===== config.mk =====
export PLATFORM = asap7
export DESIGN_NAME = avr_uart_tx_flat
export DESIGN_NICKNAME = d
export VERILOG_FILES = /design/src/rtl/avr_pkg.sv /design/src/rtl/avr_uart_tx_if.sv /design/src/rtl/avr_uart_tx_byte_fifo.sv /design/src/rtl/avr_uart_tx.sv /design/src/flat_wrapper.sv
export SDC_FILE = /design/constraint.sdc
export NUM_CORES = 1
export LEC_CHECK = 0
export BUFFER_PORTS_ARGS = -buffer_cell BUFx2_ASAP7_75t_R
export CORE_AREA = 1.2 1.2 10.8 11
export CORNER = TC
export DETAILED_ROUTE_END_ITERATION = 12
export DIE_AREA = 0 0 12 12.2
export HOLD_SLACK_MARGIN = 2.0
export PLACE_DENSITY = 0.74
export SETUP_SLACK_MARGIN = 50.0
export SYNTH_ARGS = -nofsm -noshare
export SYNTH_HDL_FRONTEND = slang
export SYNTH_SLANG_ARGS = --single-unit

===== constraint.sdc =====
# times in ps, capacitances in fF
create_clock -name clk -period 335 [get_ports clk]
set_input_delay 33.5 -clock clk [delete_from_list [all_inputs] [get_ports clk]]
set_output_delay 33.5 -clock clk [all_outputs]
set_load 1 [all_outputs]

===== src/rtl/avr_pkg.sv =====
`default_nettype none
// ============================================================================
// avr_pkg : types and constants shared by the AVR serial link blocks
// Rev 1.0
// ============================================================================
package avr_pkg;

    localparam int c_DATA_WIDTH = 8;

    typedef enum logic [1:0] {
        IDLE  = 2'd0,
        START = 2'd1,
        DATA  = 2'd2,
        STOP  = 2'd3
    } tx_state_e;

    function automatic int clks_per_bit(input int clk_freq, input int baud);
        return clk_freq / baud;
    endfunction

endpackage
`default_nettype wire


===== src/rtl/avr_uart_tx_if.sv =====
`default_nettype none
// ============================================================================
// avr_uart_tx_if : byte write port between fabric logic and avr_uart_tx
// Rev 1.0
// ============================================================================
interface avr_uart_tx_if;
    import avr_pkg::*;

    logic [c_DATA_WIDTH-1:0] data;
    logic                    new_data;
    logic                    full;
    logic                    busy;

    modport master (output data, output new_data, input full, input busy);
    modport slave  (input data, input new_data, output full, output busy);

endinterface
`default_nettype wire


===== src/rtl/avr_uart_tx_byte_fifo.sv =====
`default_nettype none
// ============================================================================
// byte_fifo : synchronous FIFO with flush; head word is visible on rd_data
// Rev 1.0
// ============================================================================
module byte_fifo
    import avr_pkg::*;
#(
    parameter int DEPTH = 4,
    parameter int WIDTH = c_DATA_WIDTH
) (
    input  wire logic                   clk,
    input  wire logic                   rst,
    input  wire logic                   wr,
    input  wire logic [WIDTH-1:0]       wr_data,
    input  wire logic                   rd,
    output logic      [WIDTH-1:0]       rd_data,
    input  wire logic                   flush,
    output logic      [$clog2(DEPTH):0] count,
    output logic                        full,
    output logic                        empty
);

    localparam int c_PTR_W = $clog2(DEPTH);
    localparam int c_CNT_W = c_PTR_W + 1;

    logic [WIDTH-1:0]   r_mem [DEPTH];
    logic [c_PTR_W-1:0] r_wr_ptr;
    logic [c_PTR_W-1:0] r_rd_ptr;
    logic [c_CNT_W-1:0] r_count;
    logic               w_push;
    logic               w_pop;

    assign full    = (r_count == c_CNT_W'(DEPTH));
    assign empty   = (r_count == '0);
    assign count   = r_count;
    assign rd_data = r_mem[r_rd_ptr];
    assign w_push  = wr & ~full;
    assign w_pop   = rd & ~empty;

    always_ff @(posedge clk or posedge rst) begin
        if (rst) begin
            r_wr_ptr <= '0;
            r_rd_ptr <= '0;
            r_count  <= '0;
        end else if (flush) begin
            r_wr_ptr <= '0;
            r_rd_ptr <= '0;
            r_count  <= '0;
        end else begin
            if (w_push) r_wr_ptr <= r_wr_ptr + c_PTR_W'(1);
            if (w_pop)  r_rd_ptr <= r_rd_ptr + c_PTR_W'(1);
            case ({w_push, w_pop})
                2'b10:   r_count <= r_count + c_CNT_W'(1);
                2'b01:   r_count <= r_count - c_CNT_W'(1);
                default: r_count <= r_count;
            endcase
        end
    end

    // Storage needs no reset; validity is tracked by r_count alone.
    always_ff @(posedge clk) begin
        if (w_push && !flush) r_mem[r_wr_ptr] <= wr_data;
    end

endmodule
`default_nettype wire


===== src/rtl/avr_uart_tx.sv =====
`default_nettype none
// ============================================================================
// avr_uart_tx : buffered 8N1 transmitter to the AVR with receive-busy pacing
// Rev 1.0
// ============================================================================
module avr_uart_tx
    import avr_pkg::*;
#(
    parameter int CLK_FREQ   = 50000000,
    parameter int BAUD       = 500000,
    parameter int FIFO_DEPTH = 4
) (
    input  wire logic     clk,
    input  wire logic     rst,
    input  wire logic     ready,
    input  wire logic     avr_busy,
    avr_uart_tx_if.slave  bus,
    output logic          tx
);

    localparam int                  c_CLKS_PER_BIT = clks_per_bit(CLK_FREQ, BAUD);
    localparam int                  c_BAUD_W       = $clog2(c_CLKS_PER_BIT);
    localparam logic [c_BAUD_W-1:0] c_BAUD_LAST    = c_BAUD_W'(c_CLKS_PER_BIT - 1);
    localparam int                  c_CNT_W        = $clog2(FIFO_DEPTH) + 1;

    tx_state_e                 r_state, w_state_next;
    logic [c_BAUD_W-1:0]       r_baud, w_baud_next;
    logic [2:0]                r_bit, w_bit_next;
    logic [c_DATA_WIDTH-1:0]   r_shift, w_shift_next;
    logic                      r_tx, w_tx_next;
    logic                      r_busy_meta, r_busy_s;
    logic                      w_push, w_pop, w_start_ok, w_bit_end;
    logic [c_DATA_WIDTH-1:0]   w_fifo_rd_data;
    logic [c_CNT_W-1:0]        w_fifo_count;
    logic                      w_fifo_full, w_fifo_empty;

    assign bus.full   = w_fifo_full | ~ready;
    assign bus.busy   = (r_state != IDLE) | (w_fifo_count != '0);
    assign w_push     = bus.new_data & ~bus.full;
    assign w_start_ok = ready & ~r_busy_s & ~w_fifo_empty;
    assign w_bit_end  = (r_baud == c_BAUD_LAST);
    assign tx         = r_tx;

    byte_fifo #(
        .DEPTH (FIFO_DEPTH),
        .WIDTH (c_DATA_WIDTH)
    ) u_fifo (
        .clk     (clk),
        .rst     (rst),
        .wr      (w_push),
        .wr_data (bus.data),
        .rd      (w_pop),
        .rd_data (w_fifo_rd_data),
        .flush   (~ready),
        .count   (w_fifo_count),
        .full    (w_fifo_full),
        .empty   (w_fifo_empty)
    );

    // Reset to 1 so a frame cannot start before the AVR line has been seen.
    always_ff @(posedge clk or posedge rst) begin
        if (rst) begin
            r_busy_meta <= 1'b1;
            r_busy_s    <= 1'b1;
        end else begin
            r_busy_meta <= avr_busy;
            r_busy_s    <= r_busy_meta;
        end
    end

    always_ff @(posedge clk or posedge rst) begin
        if (rst) begin
            r_state <= IDLE;
            r_baud  <= '0;
            r_bit   <= '0;
            r_shift <= '0;
            r_tx    <= 1'b1;
        end else begin
            r_state <= w_state_next;
            r_baud  <= w_baud_next;
            r_bit   <= w_bit_next;
            r_shift <= w_shift_next;
            r_tx    <= w_tx_next;
        end
    end

    always_comb begin
        w_state_next = r_state;
        w_baud_next  = r_baud;
        w_bit_next   = r_bit;
        w_shift_next = r_shift;
        w_pop        = 1'b0;

        if (!ready) begin
            w_state_next = IDLE;
            w_baud_next  = '0;
            w_bit_next   = '0;
        end else begin
            case (r_state)
                IDLE: begin
                    if (w_start_ok) begin
                        w_pop        = 1'b1;
                        w_shift_next = w_fifo_rd_data;
                        w_baud_next  = '0;
                        w_state_next = START;
                    end
                end
                START: begin
                    if (w_bit_end) begin
                        w_baud_next  = '0;
                        w_bit_next   = '0;
                        w_state_next = DATA;
                    end else begin
                        w_baud_next = r_baud + c_BAUD_W'(1);
                    end
                end
                DATA: begin
                    if (w_bit_end) begin
                        w_baud_next  = '0;
                        w_shift_next = {1'b0, r_shift[c_DATA_WIDTH-1:1]};
                        if (r_bit == 3'd7) begin
                            w_state_next = STOP;
                        end else begin
                            w_bit_next = r_bit + 3'd1;
                        end
                    end else begin
                        w_baud_next = r_baud + c_BAUD_W'(1);
                    end
                end
                STOP: begin
                    if (w_bit_end) begin
                        w_baud_next = '0;
                        if (w_start_ok) begin
                            w_pop        = 1'b1;
                            w_shift_next = w_fifo_rd_data;
                            w_state_next = START;
                        end else begin
                            w_state_next = IDLE;
                        end
                    end else begin
                        w_baud_next = r_baud + c_BAUD_W'(1);
                    end
                end
                default: w_state_next = IDLE;
            endcase
        end
    end

    // Line level is registered from the next state so tx never glitches.
    always_comb begin
        case (w_state_next)
            START:   w_tx_next = 1'b0;
            DATA:    w_tx_next = w_shift_next[0];
            default: w_tx_next = 1'b1;
        endcase
    end

endmodule
`default_nettype wire


===== src/flat_wrapper.sv =====
// flat-port wrapper written by rule: the top's interface ports become plain ports
module avr_uart_tx_flat import avr_pkg::*;
#(
    parameter int CLK_FREQ   = 50000000,
    parameter int BAUD       = 500000,
    parameter int FIFO_DEPTH = 4
)
  (clk, rst, ready, avr_busy, tx, bus_data, bus_new_data, bus_full, bus_busy);
  avr_uart_tx_if bus_i ();
  input  wire logic clk;
  input  wire logic rst;
  input  wire logic ready;
  input  wire logic avr_busy;
  output logic tx;
  input wire logic [$bits(bus_i.data)-1:0] bus_data;
  input wire logic [$bits(bus_i.new_data)-1:0] bus_new_data;
  output wire logic [$bits(bus_i.full)-1:0] bus_full;
  output wire logic [$bits(bus_i.busy)-1:0] bus_busy;
  assign bus_i.data = bus_data;
  assign bus_i.new_data = bus_new_data;
  assign bus_full = bus_i.full;
  assign bus_busy = bus_i.busy;
  avr_uart_tx #(.CLK_FREQ(CLK_FREQ), .BAUD(BAUD), .FIFO_DEPTH(FIFO_DEPTH)) u_core (.clk(clk), .rst(rst), .ready(ready), .avr_busy(avr_busy), .bus(bus_i), .tx(tx));
endmodule

==> results of run 1 <==
-- how the worst max path moves through the flow --
stage	slack [ps]	end	depth (start not counted)	start
floorplan	54	u_core.u_fifo.count[0]	7	u_core.r_baud[4]
global placement	45	u_core.u_fifo.count[0]	6	u_core.u_fifo.count[0]
detailed placement	40	u_core.r_shift[3]	5	u_core.r_baud[0]
CTS	51	u_core.tx	6	u_core.r_baud[1]
global route	45	u_core.tx	6	u_core.r_baud[1]
finish	51	u_core.tx	6	u_core.r_baud[1]
-- synth_stat cells (6+ instances only) --
| cell | n |
|---|---|
| OR3x1 | 17 |
| AO21x1 | 50 |
| DFFASRHQNx1 | 30 |
| DFFHQNx1 | 32 |
| OA21x2 | 19 |
| BUFx3 | 11 |
| AND3x1 | 21 |
| OR2x2 | 6 |
| AND2x2 | 13 |
| OAI21x1 | 7 |
| OA211x2 | 23 |
| NAND2x1 | 29 |
| INVx1 | 46 |
| NOR2x1 | 38 |
| BUFx2 | 7 |
-- cell type report --
cell class,count,area (sq um)
Timing Repair Buffer,54,4.55
Clock buffer,9,0.656
Inverter,46,2.04
Multi-Input combinational cell,249,24.2
Fill cell,483,34.2
Sequential cell,62,20.7
Tie cell,30,1.31
Clock inverter,7,0.612
Tap cell,70,2.04
-- flip-flops by register name, summed over array words and instances, names as in the netlist --
signal	flops
u_core.u_fifo.r_mem	32
u_core.r_shift	8
u_core.r_baud	7
u_core.r_bit	3
u_core.u_fifo.count	3
u_core.r_state	2
u_core.u_fifo.r_rd_ptr	2
u_core.u_fifo.r_wr_ptr	2
u_core.r_busy_meta	1
u_core.r_busy_s	1
u_core.tx	1
-- power groups by stage --
stage	sequential, mW	clock [mW]	combinational (mW)
floorplan	0.313	0	0.179
global placement	0.319	0	0.194
detailed placement	0.319	0	0.196
global route	0.313	0.139	0.219
CTS	0.310	0.131	0.203
finish	0.310	0.130	0.208
-- cells in the final DEF, fill, tap and decap left out, drive strengths merged, types with 2 or more instances in the layout --
cell	netlist	final
OA211	23	23
DFFHQN	32	32
BUF	20	63
INV	46	53
AND2	13	13
AO32	2	2
OR2	6	6
OR3	18	18
AO21	51	51
TIEHI	1	30
AND5	2	2
XNOR2	4	4
OAI21	7	7
AND4	2	2
OAI22	2	2
OA21	19	19
AND3	22	22
NAND2	29	29
DFFASRHQN	30	30
NOR2	38	38
OR4	3	3
-- repair_timing --
| action | CTS | global route |
|---|---|---|
| pin swaps | 0 | 1 |
| setup endpoints to repair | 35 | 39 |
| setup buffers | 5 | 6 |
| endpoints found under the hold margin | 37 | 14 |
| hold buffers | 12 | 5 |
| gates resized for setup | 3 | 9 |
-- critical path: stages (launching register included) --
cell         delay [ps]
DFFASRHQNx1          78
OR2x2                34
OR5x2                62
AND3x1               25
OR3x2                37
XNOR2x1              21
AO21x2               25
-- routing by layer --
metal,vias up,wire length (microns),track usage [%]
M3,177,392,13.6
M5,0,22,2.31
M7,-,0,0
M2,1855,344,16.4
M1,1390,-,-
M4,24,64,2.05
M6,0,0,0
-- logic make-up after synthesis --
group	Yosys count	share of synthesized area [%]
and+or+nand+nor	135	25.0
DFF	62	42.5
xor gates and xnor gates	5	1.68
buffers and inverters	66	7.76
other	1	0.0898
AOI/OAI and AO/OA	109	22.9
-- per-stage QoR --
| step | total power [mW] | setup WS (ps) | hold slack, ps | area [sq um] | util, % |
|---|---|---|---|---|---|
| final | 0.648 | 51.4 | 6.30 | 56.1 | 62.2 |
| after detailed placement | 0.515 | 39.7 | 39.4 | 52.3 | 57.9 |
| after global placement | 0.513 | 44.9 | 39.0 | 52.3 | 57.9 |
| after CTS | 0.644 | 50.6 | 2.76 | 55.0 | 60.9 |
| after floorplan | 0.491 | 53.8 | 23.1 | 50.0 | - |
| after global routing | 0.671 | 45.3 | 2.73 | 56.1 | 62.2 |
==> flow_summary_export.csv, run 1 <==
group,metric,value,unit
status,run_status,"complete, no violations",
power,p_switching,219,uW
placement,dpl.hpwl,570,microns
timing,maxSlewHeadroom,38.8,%
synthesis,synthCells,378,
hold_path,hold_path.class,"primary input to register",
final_layout,finalNetCount,465,
synthesis,synth_area_per_cell,0.129,sq um
die,die_h,12.2,microns
hold_path,min_to,"u_core.u_fifo.r_mem[1][1]",
clocking,clock-root-buffer,"BUFx2",
synthesis,ys_ff_latch,62,
timing,final_max_slew_viol_count,0,
die,coreArea,90.3,sq um
drt,dr.pass1.iters,4,
drt,drc_errors,0,
timing,finalSetupViolations,0,
timing,rsz0062_at_grt,"true",
clocking,htree_num_levels,3,
placement,post-place-cells,483,
critical_path,path_class,"register to register",
clocking,cts_sinks,62,
synthesis,ys.flop_type,"DFFHQNx1",
critical_path,cp.arrival,348,ps
synthesis,synthTopCellsByArea,"DFFASRHQNx1 (23%), DFFHQNx1 (19%), AO21x1 (9.0%)",
die,start_util,53.9,%
placement,gp_congestion,0.602,
hold_path,min_from,"bus_data[1]",
clocking,clkTransAtPathRegs,36,ps
critical_path,rr_startpoint,"u_core.r_baud[1]",
power,p_comb_share,32.1,%
power,switching_share,33.8,%
critical_path,reg2reg_slack,51,ps
synthesis,async_flop_share,48.4,%
timing,skew,7.29,ps
timing,max_freq,3.53,GHz
clocking,cts_tree,"done",
die,die-area,146,sq um
power,power_frac_seq,47.9,%
grt,grt_pass1_wl,1.38,mm
timing,post-route-min-period,284,ps
grt,track_usage,7.02,%
die,fp.dieW,12,microns
timing,tightestPinTransition,196,ps
power,power.leakage,44.4,nW
clocking,clockBufferDepth,2,
power,ir_drop,2.85,mV
synthesis,yosys_warnings,1,
critical_path,reg2reg_to,"u_core.tx",
drt,initialDrtViolationCount,113,
drt,ant_nets,0,
drt,routedWlPerCell,1.56,microns
synthesis,ys_seq_area_share,42.5,%
grt,grt_max_degree,22,
critical_path,start_kind,"register",
timing,finalHoldViolations,0,
drt,vias,3446,
synthesis,yosys.area.top_type,"DFFASRHQNx1",
flow_run,maxCapViolCount,0,
placement,port_buffers,15,
grt,grt_overflow,0,
critical_path,path_max_fanout,6,
synthesis,synth_top_area_share,23.4,%
final_layout,drive_above_1_share,31.1,%
final_layout,finalNonFillerCells,527,
timing,final.period_utilization,84.7,%
critical_path,worstSetupEndpointType,"register",
timing,fin_setup_tns,0,ps
synthesis,yosys.cell_types.count,35,
final_layout,diodes,0,
clocking,clk_latency,66,ps
die,rows,35,
power,p_per_area,11500,nW/um^2
drt,postRouteWirelength,824,microns
power,clkPwrFrac,20.0,%
critical_path,required,399,ps
critical_path,worst_r2r_path_depth,6,
grt,grt_pass1_vias,3116,
synthesis,synth.cell_area,48.7,sq um
die,io_pins,16,
hold_path,whs_path_depth,3,
drt,vias_per_cell,6.54,
final_layout,area_growth,15.3,%
clocking,cts_buffers,9,
power,internal_power,429,uW
Note: power is estimated with default switching activity, not from simulation.
==> run 2, diff against run 1 <==
clock period = 286 ps   (was 335 ps; I/O delays follow)
==> flow_summary_export.csv, run 2 (synthesis results as in run 1) <==
group,metric,value,unit
status,run_status,"complete, no violations",
die,start_util,53.9,%
critical_path,worst_r2r_path_depth,7,
final_layout,diodes,0,
final_layout,drive_above_1_share,46.1,%
timing,max_freq,3.64,GHz
final_layout,finalNetCount,500,
critical_path,cp.arrival,339,ps
timing,fin_setup_tns,0,ps
clocking,cts_sinks,62,
placement,dpl.hpwl,613,microns
power,switching_share,33.2,%
grt,grt_overflow,0,
critical_path,reg2reg_to,"u_core.r_shift[2]",
timing,final.period_utilization,96.2,%
final_layout,largest_register_ffs,32,
grt,track_usage,8.40,%
final_layout,final_cell_mix,"AO21x1 (50), BUFx2 (46), INVx1 (42)",
clocking,clock-root-buffer,"BUFx2",
timing,tightestPinTransition,106,ps
drt,routedWlPerCell,1.80,microns
die,die_h,12.2,microns
power,clkPwrFrac,23.5,%
timing,skew,6.99,ps
drt,postRouteWirelength,1.01,mm
drt,initialDrtViolationCount,102,
die,die-area,146,sq um
critical_path,rr_startpoint,"u_core.u_fifo.r_rd_ptr[1]",
final_layout,mostFrequentLayoutCell,"AO21x1",
final_layout,regMostFlops,"u_core.u_fifo.r_mem",
drt,vias_per_cell,6.73,
timing,finalSetupViolations,0,
die,fp.dieW,12,microns
critical_path,start_kind,"register",
critical_path,path_class,"register to register",
final_layout,fillers,419,
final_layout,reg.largest.list,"u_core.u_fifo.r_mem (32), u_core.r_shift (8), u_core.r_baud (7)",
grt,grt_pass1_wl,1.63,mm
die,coreArea,90.3,sq um
critical_path,path_max_fanout,24,
clocking,cts_tree,"done",
final_layout,seq_area,20.7,sq um
placement,gp_congestion,0.572,
hold_path,hold_path.class,"primary input to async pin",
power,p_comb_share,33.8,%
flow_run,maxCapViolCount,0,
timing,finalHoldViolations,0,
clocking,htree_num_levels,3,
die,rows,35,
final_layout,multi_input_area,27.7,sq um
timing,final_max_slew_viol_count,0,
power,ir_drop,3.83,mV
grt,grt_pass1_vias,3516,
timing,rsz0062_at_grt,"true",
power,internal_power,589,uW
die,io_pins,16,
drt,drc_errors,0,
power,p_switching,293,uW
clocking,clkTransAtPathRegs,39,ps
drt,ant_nets,0,
critical_path,worstSetupEndpointType,"register",
timing,maxSlewHeadroom,66.8,%
clocking,clockBufferDepth,2,
placement,port_buffers,15,
power,p_per_area,13600,nW/um^2
critical_path,critPathLaunch,"u_core.u_fifo.r_rd_ptr[1]",
power,power_frac_seq,42.7,%
grt,grt_max_degree,25,
final_layout,final_core_util,71.7,%
clocking,clk_latency,67,ps
critical_path,required,350,ps
final_layout,area_growth,33.0,%
critical_path,reg2reg_slack,11,ps
power,power.leakage,59.5,nW
drt,dr.pass1.iters,2,
critical_path,crit_path_end,"u_core.r_shift[2]",
clocking,cts_buffers,9,
drt,vias,3784,
timing,post-route-min-period,275,ps
run 2: power by group through the flow:
| stage | logic, mW | registers, mW | clock network [mW] |
|---|---|---|---|
| after floorplan | 0.217 | 0.367 | 0 |
| after global placement | 0.239 | 0.373 | 0 |
| after detailed placement | 0.241 | 0.374 | 0 |
| after CTS | 0.283 | 0.373 | 0.208 |
| after global routing | 0.311 | 0.380 | 0.216 |
| final | 0.298 | 0.377 | 0.207 |
run 2: worst min path at each step:
stage	start	end	slack, ps	depth (start not counted)
5_1_grt	rst	u_core.u_fifo.r_wr_ptr[0]	7	4
3_3_place_gp	avr_busy	u_core.r_busy_meta	34	1
6_report	rst	u_core.u_fifo.r_wr_ptr[0]	11	4
2_1_floorplan	avr_busy	u_core.r_busy_meta	18	0
3_5_place_dp	avr_busy	u_core.r_busy_meta	34	1
4_1_cts	ready	u_core.u_fifo.count[2]	3	3
run 2: through the flow:
step	total power, mW	std cells	hold slack (ps)	cell area, sq um	setup WS, ps
global placement	0.612	496	34.0	54.5	11.3
finish	0.882	562	10.9	64.7	11.0
CTS	0.864	556	2.61	63.2	12.8
detailed placement	0.615	496	34.3	54.5	7.04
floorplan	0.584	407	18.2	51.9	7.37
global route	0.907	562	6.78	64.7	5.72
run 2: worst max-delay path, cell delays in order (launching register included):
cell	delay, ps
DFFASRHQNx1	71
BUFx6f	34
NAND2x1	13
OA211x2	37
OR3x1	31
OA211x2	36
OR3x1	30
OA21x2	18
run 2: layer usage:
layer  vias up  global-route usage, %  wire, microns
M7           -                      0              0
M1        1458                      -              -
M4          24                   2.21             77
M6           0                      0              0
M5           0                   2.45             23
M3         208                   18.0            539
M2        2094                   18.0            370
run 2: layout make-up:
cell class | count | share of cell area, %
Tap cell | 70 | 3.15
Clock inverter | 5 | 0.878
Sequential cell | 62 | 32.0
Timing Repair Buffer | 89 | 13.9
Multi-Input combinational cell | 249 | 42.8
Tie cell | 30 | 2.03
Inverter | 46 | 3.24
Clock buffer | 11 | 2.00
run 2: timing repair:
action / in CTS / in global routing
setup buffers: 18 / 4
pin swaps: 16 / 13
setup endpoints to repair: 61 / 62
hold buffers: 22 / 2
gates cloned: 4 / 0
resized for setup: 60 / 18
endpoints found under the hold margin: 45 / 4
==> run 3, diff against run 2 <==
HOLD_SLACK_MARGIN = 15.0   (was 2.0)
==> flow_summary_export.csv, run 3 (synthesis results as in run 1) <==
group,metric,value,unit
status,run_status,"complete, no violations",
grt,grt_max_degree,25,
final_layout,diodes,0,
final_layout,mostFrequentLayoutCell,"BUFx2",
drt,ant_nets,0,
timing,finalHoldViolations,0,
final_layout,fillers,408,
power,power.leakage,60.4,nW
clocking,cts_buffers,9,
grt,grt_use_m4,2.21,%
grt,busiest_layer,"M3",
critical_path,path_max_fanout,24,
final_layout,drive_above_1_share,47.6,%
final_layout,final_cell_mix,"BUFx2 (58), AO21x1 (50), INVx1 (41)",
timing,finalSetupViolations,0,
power,ir_drop,4.08,mV
hold_path,hold_path.class,"primary input to register",
critical_path,cp.arrival,340,ps
final_layout,finalNonFillerCells,574,
timing,setup_slack,9.28,ps
timing,max_freq,3.61,GHz
placement,dpl.hpwl,613,microns
clocking,clock-root-buffer,"BUFx2",
critical_path,worstSetupEndpointType,"register",
grt,grt_pass1_vias,3582,
grt,grt_overflow,0,
drt,vias,3765,
final_layout,regMostFlops,"u_core.u_fifo.r_mem",
drt,initialDrtViolationCount,114,
clocking,cts_sinks,62,
timing,fin_hold_ws,23.8,ps
placement,port_buffers,15,
final_layout,largest_register_ffs,32,
drt,routedWlPerCell,1.80,microns
drt,dr.pass1.iters,3,
drt,m4_length,76,microns
flow_run,maxCapViolCount,0,
final_layout,design_area,65.7,sq um
drt,vias_per_cell,6.56,
die,die_h,12.2,microns
critical_path,max_stage_delay,71,ps
critical_path,path_class,"register to register",
critical_path,cp_cell_sequence,"BUFx6f, NAND2x1, OA211x2, OR3x1, OA211x2, OR3x1, OA21x2",
timing,tightestPinTransition,71.3,ps
die,fp.dieW,12,microns
final_layout,seq_area,20.7,sq um
drt,postRouteWirelength,1.04,mm
drt,dr_wl_m3,559,microns
timing,maxSlewHeadroom,77.7,%
timing,final_max_slew_viol_count,0,
grt,track_usage,8.78,%
timing,final.period_utilization,96.8,%
critical_path,required,350,ps
hold_path,whs_path_depth,5,
drt,wl_m2,371,microns
placement,gp_congestion,0.572,
critical_path,worst_r2r_path_depth,7,
timing,rsz0062_at_grt,"true",
clocking,clkTransAtPathRegs,40,ps
final_layout,finalNetCount,512,
grt,use_m3,18.9,%
clocking,cts_tree,"done",
timing,skew,6.97,ps
clocking,htree_num_levels,3,
clocking,clk_latency,67,ps
timing,fin_setup_tns,0,ps
die,die-area,146,sq um
timing,post-route-min-period,277,ps
die,rows,35,
die,io_pins,16,
die,coreArea,90.3,sq um
grt,grt_pass1_wl,1.69,mm
final_layout,multi_input_area,27.8,sq um
final_layout,reg.largest.list,"u_core.u_fifo.r_mem (32), u_core.r_shift (8), u_core.r_baud (7)",
placement,post-place-cells,496,
placement,dpl_worst_slack,7.04,ps
power,p_per_area,13500,nW/um^2
clocking,clockBufferDepth,2,
grt,grt_util_m2,18.7,%
critical_path,start_kind,"register",
critical_path,cp_slowest_cell,"DFFASRHQNx1",
placement,placed_cell_area,54.5,sq um
drt,drc_errors,0,
die,start_util,53.9,%
final_layout,area_growth,34.9,%
==> run 3: cell types whose count changed in the layout (fill, tap and decap cells not counted) <==
cell	delta
BUFx2	+12
AND2x2	+1
AND2x4	-1
AND3x2	-1
AND3x4	+1
INVx1	-1
INVx2	+1
NAND2x1	+1
NAND2x2	-1
NOR2x1	-1
NOR2x2	+1
==> run 3: worst max-delay path, delay by kind of cell (launching register included) <==
family | cells | cell delay (ps)
AO/OA/AOI/OAI | 3 | 92
AND/OR/NAND/NOR | 3 | 75
flip-flops | 1 | 71
buffers and inverters | 1 | 34
==> run 3: worst paths after layout <==
path | startpoint | endpoint | slack (ps)
min | avr_busy | u_core.r_busy_meta | 24
max reg2reg | u_core.u_fifo.r_rd_ptr[1] | u_core.r_shift[2] | 9
min in group asynchronous | rst | u_core.r_busy_meta | 27
max | u_core.u_fifo.r_rd_ptr[1] | u_core.r_shift[2] | 9
max in group asynchronous | rst | u_core.r_shift[3] | 191
min reg2reg | u_core.r_busy_meta | u_core.r_busy_s | 45
==> run 3: metal layers <==
layer | up-vias | part of all wire, %
M7 | - | 0
M6 | 0 | 0
M5 | 0 | 2.6
M4 | 24 | 7.3
M3 | 177 | 54
M2 | 2082 | 36
M1 | 1482 | -
==> run 3: power breakdown <==
part           switching [mW]  internal [mW]  total, mW  leakage, nW
Sequential             0.0593          0.318      0.377         12.1
Combinational           0.121          0.181      0.302         45.9
Clock                   0.115         0.0928      0.208         2.38
Total                   0.295          0.592      0.887         60.4
==> run 3: what timing repair did <==
item,CTS,global route
pin swaps,16,9
hold buffers,36,0
cloned,4,0
setup endpoints to repair,61,62
setup buffers,18,4
endpoints found under the hold margin,47,0
gates resized for setup,60,19
==> run 3: area by class of cell <==
cell class,count,share of cell area (%)
Timing Repair Buffer,101,15.0
Tie cell,30,2.00
Multi-Input combinational cell,249,42.3
Clock inverter,5,0.866
Inverter,46,3.22
Tap cell,70,3.11
Clock buffer,11,1.98
Sequential cell,62,31.5
==> run 3: stage by stage <==
step	utilization [%]	power, mW
floorplan	-	0.584
global route	72.7	0.913
global placement	60.4	0.612
finish	72.7	0.887
CTS	71.2	0.867
detailed placement	60.4	0.615
